File: src/rtl/upacc_bridge.sv
// upacc_bridge: single-outstanding CPU access sequencer for the config-RAM port.
// Define UPACC_TIMEOUT_EN to add the WAIT timeout counter (htimeout path).
module upacc_bridge #(
    parameter int          ADDRBIT = 5,
    parameter int          WIDTH   = 32,
    parameter int          TOWIDTH = 8,
    parameter int          TOLIMIT = 255,
    parameter logic [31:0] TODATA  = 32'hDEADBEEF
) (
    input  logic               clk,
    input  logic               rst,
    input  logic               hreq,
    input  logic               hwr,
    input  logic [ADDRBIT-1:0] haddr,
    input  logic [WIDTH-1:0]   hwdata,
    output logic               hbusy,
    output logic               hack,
    output logic [WIDTH-1:0]   hrdata,
    output logic               htimeout,
    output logic               hreqdrop,
    output logic               upen,
    output logic [ADDRBIT-1:0] upa,
    output logic               upws,
    output logic               uprs,
    output logic [WIDTH-1:0]   updi,
    input  logic [WIDTH-1:0]   updo,
    input  logic               uprdy
);

    typedef enum logic [1:0] {IDLE, STRB, WAIT, DONE} state_t;

    state_t state;
    logic   hwr_lat;
    logic   to_fire;

`ifdef UPACC_TIMEOUT_EN
    logic [TOWIDTH-1:0] cnt;

    // Counts WAIT cycles only; held at zero everywhere else.
    always_ff @(posedge clk) begin
        if (rst || state != WAIT)
            cnt <= '0;
        else
            cnt <= cnt + 1'b1;
    end

    assign to_fire = (state == WAIT) && (cnt == TOWIDTH'(TOLIMIT));
`else
    assign to_fire = 1'b0;
`endif

    always_ff @(posedge clk) begin
        if (rst) begin
            state    <= IDLE;
            hwr_lat  <= 1'b0;
            hbusy    <= 1'b0;
            hack     <= 1'b0;
            hrdata   <= '0;
            htimeout <= 1'b0;
            hreqdrop <= 1'b0;
            upen     <= 1'b0;
            upa      <= '0;
            upws     <= 1'b0;
            uprs     <= 1'b0;
            updi     <= '0;
        end else begin
            hack     <= 1'b0;
            htimeout <= 1'b0;
            hreqdrop <= hreq & hbusy;
            unique case (state)
                IDLE: begin
                    if (hreq) begin
                        state   <= STRB;
                        upa     <= haddr;
                        updi    <= hwdata;
                        hwr_lat <= hwr;
                        hbusy   <= 1'b1;
                        upen    <= 1'b1;
                        upws    <= hwr;
                        uprs    <= ~hwr;
                    end
                end
                STRB: begin
                    upws  <= 1'b0;
                    uprs  <= 1'b0;
                    state <= WAIT;
                end
                WAIT: begin
                    // A ready in the firing cycle takes priority over timeout.
                    if (uprdy) begin
                        if (!hwr_lat)
                            hrdata <= updo;
                        upen  <= 1'b0;
                        hack  <= 1'b1;
                        state <= DONE;
                    end else if (to_fire) begin
                        if (!hwr_lat)
                            hrdata <= WIDTH'(TODATA);
                        htimeout <= 1'b1;
                        upen     <= 1'b0;
                        hack     <= 1'b1;
                        state    <= DONE;
                    end
                end
                DONE: begin
                    hbusy <= 1'b0;
                    state <= IDLE;
                end
                default: state <= IDLE;
            endcase
        end
    end

endmodule

File: config.mk
export PLATFORM = asap7
export DESIGN_NAME = upacc_bridge
export DESIGN_NICKNAME = d
export VERILOG_FILES = /design/src/rtl/upacc_bridge.sv
export SDC_FILE = /design/constraint.sdc
export NUM_CORES = 1
export LEC_CHECK = 0
export ABC_AREA = 1
export ABC_CLOCK_PERIOD_IN_PS = 230
export BUFFER_PORTS_ARGS = -buffer_cell BUFx2_ASAP7_75t_R
export CORE_AREA = 1 1 11.5 11.7
export CORNER = TC
export CTS_CLUSTER_SIZE = 25
export DETAILED_ROUTE_END_ITERATION = 10
export DIE_AREA = 0 0 12.5 12.7
export HOLD_SLACK_MARGIN = 3.0
export PLACE_DENSITY = 0.79
export SLEW_MARGIN = 20
export SYNTH_ARGS = -nofsm -noshare
export SYNTH_HDL_FRONTEND = slang
export SYNTH_SLANG_ARGS = --single-unit
File: constraint.sdc
# times in ps, capacitances in fF
create_clock -name clk -period 230 [get_ports clk]
set_input_delay 23 -clock clk [delete_from_list [all_inputs] [get_ports clk]]
set_output_delay 23 -clock clk [all_outputs]
set_load 1 [all_outputs]
# == After elaboration in Yosys (flattened, before gate mapping) ==
# Index checks and enable logic that the tools add are counted.
# W data, S select, Z words.
# totals
in_bits,74
ff_bits,78
# op_classes
n_mux,14
bitwise_logic,4
eq_ne,5
reduce_logical,11
# ops
op,n
$mux W32,2
$pmux W1 S2,4
$pmux W2 S4,1
$reduce_and A2 Y1,4
$reduce_and A3 Y1,2
$reduce_bool A2 Y1,3
$mux W1,5
$eq A2 B2 Y1 const B,2
$mux W2,2
$ne A2 B2 Y1 const B,2
$not A1 Y1,3
$eq A2 B1 Y1 const B,1
$logic_not A2 Y1,1
$reduce_or A2 Y1,1
$and A1 B1 Y1,1

# == Longest topological paths before layout ==
# Gate-level depths: netlist of the first run.
# logic_depth
depth_word,3
depth_mapped,5

# == Least setup slack after synthesis of the first run ==
# No wires, ideal clock.
# synth_path
kind,register -> register
from,reg state[0]
to,reg upa[0]
t_arrival_ps,191.1
path_slack_ps,21.4
setup_ps,17.5
path_stages_with_launch,6
period_less_slack_ps,208.6
required_time_ps,212.5
path_cell_list,DFFHQNx1 -> NAND2x2 -> NOR2x2 -> BUFx3 -> AOI21x1 -> OA21x2
# synth_between
elab_chain_cells,2
# synth_rtl
item,line,rtl
start: declaration,32,state_t state;
start signal: assignment,54,state <= IDLE;
start signal: assignment,73,state <= STRB;
start signal: assignment,86,state <= WAIT;
$logic_not A2 Y1,70,unique case (state)
$reduce_and A2 Y1 (no line),-,
end signal: assignment,74,upa <= haddr;
end: declaration,22,"output logic [ADDRBIT-1:0] upa,"
# No other way between the ends.
# A chain may end at the register's enable or synchronous reset.

# == Final worst setup path of the first run ==
# layout_path
from,reg state[1]
to,reg updi[23]
# layout_between
elab_chain_cells,2
# layout_rtl
item,line,rtl
$logic_not A2 Y1,70,
$reduce_and A2 Y1 (no line),-,
end signal: assignment,75,updi <= hwdata;
end: declaration,25,"output logic [WIDTH-1:0] updi,"
# No other way between the ends.

==> results of run 1 <==
[power breakdown]
part	leakage (nW)	total (mW)	internal, mW	switching [mW]
clock	2.95	0.314	0.173	0.141
sequential	17.5	0.451	0.441	0.0103
combinational	49.6	0.257	0.123	0.134
[what timing repair did]
item	4_1_cts	5_1_grt
hold endpoints to repair	76	8
hold buffers	130	15
endpoints found under the setup margin	0	4
gates resized for setup	0	1
[cell usage after synthesis (3+ instances only)]
master    instances
AO21x1            3
AOI21x1          71
BUFx2            13
BUFx3            10
BUFx4             3
DFFHQNx1         78
INVx1           115
INVx2             3
NAND2x1           4
NAND3x1          32
OA21x2           38
OAI21x1          32
[how the worst max path moves through the flow]
stage          startpoint  depth (start not counted)        to  slack (ps)
2_1_floorplan    state[0]                          5    upa[0]          21
3_3_place_gp     state[1]                          5   updi[8]          16
3_5_place_dp     state[1]                          5   updi[3]          10
4_1_cts          state[1]                          5   updi[3]           7
5_1_grt          state[1]                          5   updi[1]           2
6_report         state[1]                          5  updi[23]           7
[per-layer routing]
metal,up-vias,part of all wire,track usage
M7,-,0,0
M6,0,0,0
M5,0,0.050,0.03864
M4,80,0.12,0.04797
M3,293,0.48,0.1877
M2,2334,0.35,0.1927
M1,1866,-,-
[area by class of cell]
class	count	share of cell area
tie cells	1	0.0005550
well taps	78	0.02886
clock buffers	14	0.02609
repair buffers	308	0.2938
inverters	118	0.06605
flip-flops and latches	78	0.2890
clock inverters	2	0.001850
multi-input cells	191	0.2938
[cells by family (layout without fill, tap and decap cells)]
family	after synthesis	after routing	synth area share
buf+inv	148	442	0.1456
compound gates	145	145	0.3026
flops	78	78	0.4230
simple gates	46	46	0.1280
other cells	1	1	0.0008134
[flip-flops by register name, indices dropped and copies added (netlist names)]
signal    cells
upa           5
upen          1
uprs          1
hbusy         1
updi         32
upws          1
hack          1
hreqdrop      1
hrdata       32
state         2
hwr_lat       1
[metrics by stage]
step                      total power [mW]    util  std cells  instance area [µm²]
after floorplan                     0.6176       -        418                53.77
after global placement              0.6812  0.6016        629                66.02
after detailed placement            0.6838  0.6016        629                66.02
after CTS                            1.022  0.7080        775                77.70
after global routing                 1.052  0.7181        790                78.80
final                                1.022  0.7181        790                78.80
[cell usage in the layout, fill, tap and decap left out, types with 2 or more instances in the layout]
cell type and count:
AND2x2 2, AND3x1 2, AO21x1 3, AOI21x1 71, BUFx10 2, BUFx2 301, BUFx24 2, BUFx3 8
BUFx6f 8, DFFHQNx1 76, DFFHQNx2 2, INVx1 115, INVx2 3, INVx3 2, NAND2x1 4, NAND3x1 32
OA21x2 38, OAI21x1 32
[worst reg2reg max path: stages (launching register included)]
cell,delay [ps]
DFFHQNx2,83
NAND2x2,28
NOR2x2,19
BUFx6f,34
AOI21x1,24
OA21x2,25
==> impl_metrics.toml, run 1 <==
[synthesis]
netlist.area_leader.share = 0.4230
yosysWarnings = 1
syn-num-nets = 492
yosysTopAreaCell = "DFFHQNx1"
avgSynthCellArea_um2 = 0.1286
synthFlopType = "DFFHQNx1"
synthArstFlopShare = 0
netlist_top_cells_area = "DFFHQNx1 42%, AOI21x1 15%, NAND3x1 9.5%"
yosysSeqAreaShare = 0.4230
synth-seq-cells = 78
ys_types = 25
netlist_area_um2 = 53.77
synth_cells = 418

[routing]
wl_m2_um = 426
vias_per_cell = 5.789
dr.pass1.iters = 4
drc = 0
routed-via-count = 4573
route.antenna.remaining_nets = 0
drtIter0Drc = 43
wl_m4_um = 153
dr_wl_m3_um = 588
wl_um = 1229
wl_per_cell_um = 1.556

[timing]
grt_setup_unrepaired = "false"
clock.fmax_mhz = 4488
drv_slew = 0
slew-limit-headroom = 0.5761
setup_viol = 0
setup-tns-final_ps = 0
period_minus_slack_ps = 222.8
setup_ws_ps = 7.201
skew_ps = 5.818
worstMarginPinSlew_ps = 135.7
hold_viol = 0
period_share = 0.9687
hold_slack_ps = 8.316

[setup_path]
reg2reg_depth = 5
arrival_ps = 276
start_kind = "flip-flop"
crit_path_top_delay_cell = "DFFHQNx2"
rr_endpoint = "updi[23]"
cp_top_family = "flip-flops"
crit_chain = "NAND2x2 > NOR2x2 > BUFx6f > AOI21x1 > OA21x2"
reg2reg_from = "state[1]"
cp_num_buf_inv = 1
crit_type = "flip-flop to flip-flop"
worstPathMaxFanout = 28
crit_required_ps = 283
rrSetupSlack_ps = 7
cpPeakStageDelay_ps = 83
end_kind = "flip-flop"

[finish]
seq_area_um2 = 22.77
nets = 781
area_growth_pct = 46.56
diodes = 0
drive_above_1_share = 0.5253
multi_input_area_um2 = 23.15
n_fill_cell = 496

[power_and_ir_drop]
ir_worst_vdd_v = 0.006958
p_per_area_nw_per_um2 = 12970
p_leak_nw = 70.10

[clock_network]
cts_tree = "done"
cts_max_level = 3
root_buffer = "BUFx2"
cts_setup_buffers = 0
cts_max_path_buffers = 2
clk_latency_ps = 64
clk_pin_slew_ps = 39
cts.sinks = 78
numCtsBuffers = 9

[floorplan]
die_area_um2 = 158.8
die_h_um = 12.70
num_io_pins = 150
fp-row-count = 39
core-area_um2 = 109.7
start_util = 0.4900
die_w_um = 12.50

[grt]
grtUsageTotal = 0.09502
grt-ovfl-total = 0
grt_pass1_wl_um = 1987
first_global_vias = 4585
grt_max_degree = 33

[hold_path]
hold_path_depth = 5
hp-start = "hwdata[11]"
worstHoldPathType = "primary input to flip-flop"
hold_end = "updi[11]"

[placed_design]
dp_hpwl_um = 806.5
portBuffers = 148
place_congestion = 0.5292
pre_cts_ws_ps = 10.22

[run]
cap_viol_max_count = 0

[run_status]
status = "finished clean"
Power figures use the tool's default switching activity.
==> run 2: changes to the inputs <==
Settings changed: GPL_TIMING_DRIVEN set to 0.
==> run 2 against run 1 <==
Sequential power about the same. First-iteration DRC count rose by 65%. Power down 3.6%. Clock skew is 0.29 ps higher. Final cell count rose by 2.0%. Via count rose by 1.9%. Critical path depth stayed put. Global-route usage up 0.68 points. Clock power is 14% lower. Flip-flop and latch count is the same.
==> impl_metrics.toml, run 2 (synthesis gave the netlist of run 1 again) <==
[timing]
clock.fmax_mhz = 4470
drv_slew = 0
hold_viol = 0
setup_viol = 0
period_share = 0.9726
skew_ps = 6.105
worstMarginPinSlew_ps = 68.73
period_minus_slack_ps = 223.7
slew-limit-headroom = 0.7852
grt_setup_unrepaired = "false"
setup_ws_ps = 6.309
setup-tns-final_ps = 0

[setup_path]
arrival_ps = 278
start_kind = "flip-flop"
crit_required_ps = 284
crit_type = "flip-flop to flip-flop"
crit_start = "state[0]"
reg2reg_from = "state[0]"
worstPathMaxFanout = 10
end_kind = "flip-flop"

[routing]
wl_per_cell_um = 1.608
route.antenna.remaining_nets = 0
dr.pass1.iters = 4
vias_per_cell = 5.784
routed-via-count = 4662
wl_m2_um = 435
maxUsedRoutingLayer = "M5"
drc = 0
wl_um = 1296
drtIter0Drc = 71
dr_wl_m3_um = 627
wl_m4_um = 160

[grt]
grtUsageTotal = 0.1018
grt-ovfl-total = 0
first_global_vias = 4714
grt_pass1_wl_um = 2104
grt_max_degree = 13

[finish]
drive_above_1_share = 0.5357
diodes = 0
final_common_cell = "BUFx2"
nets = 798
area_growth_pct = 47.64
reg_top3 = "hrdata x32, updi x32, upa x5"
layout_common_cells = "317 x BUFx2, 115 x INVx1, 76 x DFFHQNx1"

[floorplan]
num_io_pins = 150
die_w_um = 12.50
die_area_um2 = 158.8
core-area_um2 = 109.7
start_util = 0.4900
die_h_um = 12.70
fp-row-count = 39

[clock_network]
cts_max_level = 3
cts_tree = "done"
cts_max_path_buffers = 2
numCtsBuffers = 9
root_buffer = "BUFx2"
clk_pin_slew_ps = 39
clk_latency_ps = 65
cts.sinks = 78

[power_and_ir_drop]
p_clk_frac = 0.275
p_int_mw = 0.6997
seqPwrFrac = 0.458
ir_worst_vdd_v = 0.005398
p_sw_mw = 0.2862
p_sw_frac = 0.2903
p_per_area_nw_per_um2 = 12420
p_leak_nw = 70.31
combPwrFrac = 0.268

[placed_design]
portBuffers = 147
place_congestion = 0.5350
pre_cts_ws_ps = 5.807
dp_hpwl_um = 855.2

[hold_path]
hp-start = "rst"
worstHoldPathType = "primary input to flip-flop"

[run_status]
status = "finished clean"

[run]
cap_viol_max_count = 0
run 2: changes by cell type in the layout (fill, tap and decap cells not counted), moves of 2 or more:
cell	delta
BUFx5	+2
BUFx4	+3
BUFx2	+16
BUFx3	+2
BUFx6f	-7
BUFx4f	+2
run 2: worst paths after layout:
kind	endpoint	slack, ps	cells past startpoint
min reg2reg	hrdata[14]	62	3
max	updi[8]	6	5
max reg2reg	updi[8]	6	5
min	upa[4]	11	4
run 2: cell type report:
type / count / area (µm²)
sequential: 78 / 22.77
fill: 540 / 30.36
clock buffer: 14 / 1.691
multi-input combinational: 191 / 23.15
clock inverter: 1 / 0.07290
inverter: 118 / 5.205
buffer: 30 / 2.654
tap: 78 / 2.274
timing repair buffer: 295 / 21.52
tie: 1 / 0.04374
run 2: per-stage QoR:
step | hold slack (ps) | power [mW] | util | std cells | instance area, µm²
finish | 10.88 | 0.9860 | 0.7234 | 806 | 79.39
global route | 5.637 | 1.015 | 0.7234 | 806 | 79.39
CTS | -15.17 | 0.9813 | 0.7128 | 791 | 78.22
detailed placement | 47.26 | 0.6883 | 0.6083 | 643 | 66.76
global placement | 46.39 | 0.6858 | 0.6083 | 643 | 66.76
floorplan | 26.27 | 0.6176 | - | 418 | 53.77
run 2: per-layer routing:
metal / GRT usage / up-vias
M5: 0.04405 / 0
M2: 0.1988 / 2373
M1: - / 1899
M7: 0 / -
M3: 0.2083 / 293
M6: 0 / 0
M4: 0.04746 / 97
run 2: worst max-delay path, stage by stage (launching register included):
cell and delay, ps:
DFFHQNx2 84, NAND2x2 25, NOR2x2 23, BUFx3 37
AOI21x1 16, OA21x2 23
run 2: power by group through the flow:
stage | combinational [mW] | clock, mW | sequential, mW
after global routing | 0.277 | 0.286 | 0.452
after global placement | 0.217 | 0 | 0.469
after floorplan | 0.149 | 0 | 0.468
after CTS | 0.257 | 0.273 | 0.451
final | 0.264 | 0.271 | 0.451
after detailed placement | 0.219 | 0 | 0.469
run 2: repair_timing:
| item | in CTS | in global routing |
|---|---|---|
| setup endpoints to repair | 0 | 54 |
| setup buffers | 0 | 1 |
| endpoints found under the hold margin | 73 | 8 |
| resized for setup | 0 | 3 |
| hold buffers | 133 | 14 |
==> run 3: changes to the inputs <==
Settings changed: RECOVER_POWER set to 50.
==> run 3 against run 2 <==
Global-route usage stayed put. Final cell count stayed put. Critical path depth stayed put. Count of clock-buffer cells in the layout stayed put. Flip-flop and latch count stayed put. Clock power hardly changed. Worst setup slack hardly changed. Critical path type unchanged. Critical endpoint unchanged.
==> impl_metrics.toml, run 3 (synthesis gave the netlist of run 1 again) <==
[finish]
final_common_cell = "BUFx2"
layout_common_cells = "317 x BUFx2, 116 x INVx1, 76 x DFFHQNx1"
nets = 798
diodes = 0
reg_top3 = "hrdata x32, updi x32, upa x5"
n_fill_cell = 541
seq_area_um2 = 22.77
multi_input_area_um2 = 23.15
area_growth_pct = 47.61
drive_above_1_share = 0.5343

[floorplan]
num_io_pins = 150
start_util = 0.4900
die_w_um = 12.50
core-area_um2 = 109.7
die_area_um2 = 158.8
die_h_um = 12.70
fp-row-count = 39

[timing]
slew-limit-headroom = 0.7852
setup-tns-final_ps = 0
period_share = 0.9726
setup_viol = 0
setup_ws_ps = 6.309
skew_ps = 6.105
hold_viol = 0
worstMarginPinSlew_ps = 68.73
period_minus_slack_ps = 223.7
grt_setup_unrepaired = "false"
drv_slew = 0
clock.fmax_mhz = 4470

[setup_path]
crit_chain = "NAND2x2 > NOR2x2 > BUFx3 > AOI21x1 > OA21x2"
crit_type = "flip-flop to flip-flop"
crit_path_top_delay_cell = "DFFHQNx2"
cp_top_family = "flip-flops"
reg2reg_depth = 5
crit_required_ps = 284
cp_num_cells = 5
cp_num_buf_inv = 1
worstPathMaxFanout = 10
start_kind = "flip-flop"
cpPeakStageDelay_ps = 84
arrival_ps = 278
end_kind = "flip-flop"

[power_and_ir_drop]
p_leak_nw = 70.27
p_sw_frac = 0.2902
p_sw_mw = 0.2861
ir_worst_vdd_v = 0.005398
p_clk_frac = 0.275
combPwrFrac = 0.268
seqPwrFrac = 0.457
p_per_area_nw_per_um2 = 12420
p_int_mw = 0.6997

[placed_design]
dp_hpwl_um = 855.2
pre_cts_ws_ps = 5.807
place_congestion = 0.5350
portBuffers = 147

[routing]
dr_wl_m3_um = 627
wl_um = 1296
wl_per_cell_um = 1.608
route.antenna.remaining_nets = 0
drc = 0
drtIter0Drc = 71
wl_m4_um = 160
vias_per_cell = 5.784
routed-via-count = 4662
dr.pass1.iters = 4
wl_m2_um = 435

[grt]
grt_max_degree = 13
grtUsageTotal = 0.1018
grt_pass1_wl_um = 2104
first_global_vias = 4714
grt-ovfl-total = 0

[clock_network]
cts_max_path_buffers = 2
clk_latency_ps = 65
cts.sinks = 78
cts_tree = "done"
root_buffer = "BUFx2"
numCtsBuffers = 9
clk_pin_slew_ps = 39
cts_max_level = 3

[hold_path]
hold_path_depth = 4
worstHoldPathType = "primary input to flip-flop"

[run]
cap_viol_max_count = 0

[run_status]
status = "finished clean"
[run 3: changes by cell type in the layout (fill, tap and decap cells not counted)]
| cell | previous run | this run |
|---|---|---|
| INVx1 | 115 | 116 |
| INVx2 | 3 | 2 |
[run 3: final cells by class]
| type | count | area share |
|---|---|---|
| multi-input combinational | 191 | 0.2917 |
| sequential | 78 | 0.2869 |
| buffer | 30 | 0.03343 |
| tap | 78 | 0.02866 |
| clock inverter | 1 | 0.0009184 |
| tie | 1 | 0.0005511 |
| inverter | 118 | 0.06539 |
| timing repair buffer | 295 | 0.2711 |
| clock buffer | 14 | 0.02131 |
[run 3: stage by stage]
stage          hold slack, ps  cells  instance area, µm²  total power [mW]  utilization
6_report                10.88    806               79.37            0.9859       0.7233
5_1_grt                 5.637    806               79.37             1.015       0.7233
4_1_cts                -15.17    791               78.22            0.9813       0.7128
3_3_place_gp            46.39    643               66.76            0.6858       0.6083
3_5_place_dp            47.26    643               66.76            0.6883       0.6083
2_1_floorplan           26.27    418               53.77            0.6176            -
[run 3: timing repair]
| item | CTS | global route |
|---|---|---|
| endpoints found under the setup margin | 0 | 54 |
| gates resized for setup | 0 | 3 |
| hold buffers | 133 | 14 |
| hold endpoints to repair | 73 | 8 |
| setup buffers | 0 | 1 |
[run 3: power groups by stage]
stage | Sequential [mW] | Clock [mW] | Combinational [mW]
3_5_place_dp | 0.469 | 0 | 0.219
6_report | 0.451 | 0.271 | 0.264
5_1_grt | 0.452 | 0.286 | 0.277
2_1_floorplan | 0.468 | 0 | 0.149
3_3_place_gp | 0.469 | 0 | 0.217
4_1_cts | 0.451 | 0.273 | 0.257
[run 3: path summary, 6_finish.rpt]
path	startpoint	to	slack [ps]
worst max-delay path	state[0]	updi[8]	6
worst min-delay path	rst	upa[4]	11
worst max register to register	state[0]	updi[8]	6
worst min register to register	hrdata[14]	hrdata[14]	62
[run 3: metal layers]
metal  share of wire  global-route usage
M4              0.12             0.04746
M5             0.056             0.04405
M3              0.48              0.2083
M2              0.34              0.1988
M7                 0                   0
M6                 0                   0
[run 3: tightest hold or removal path, delay by kind of cell]
kind | cells | cell delay (ps)
buffers and inverters | 2 | 45
AO/OA/AOI/OAI | 2 | 29
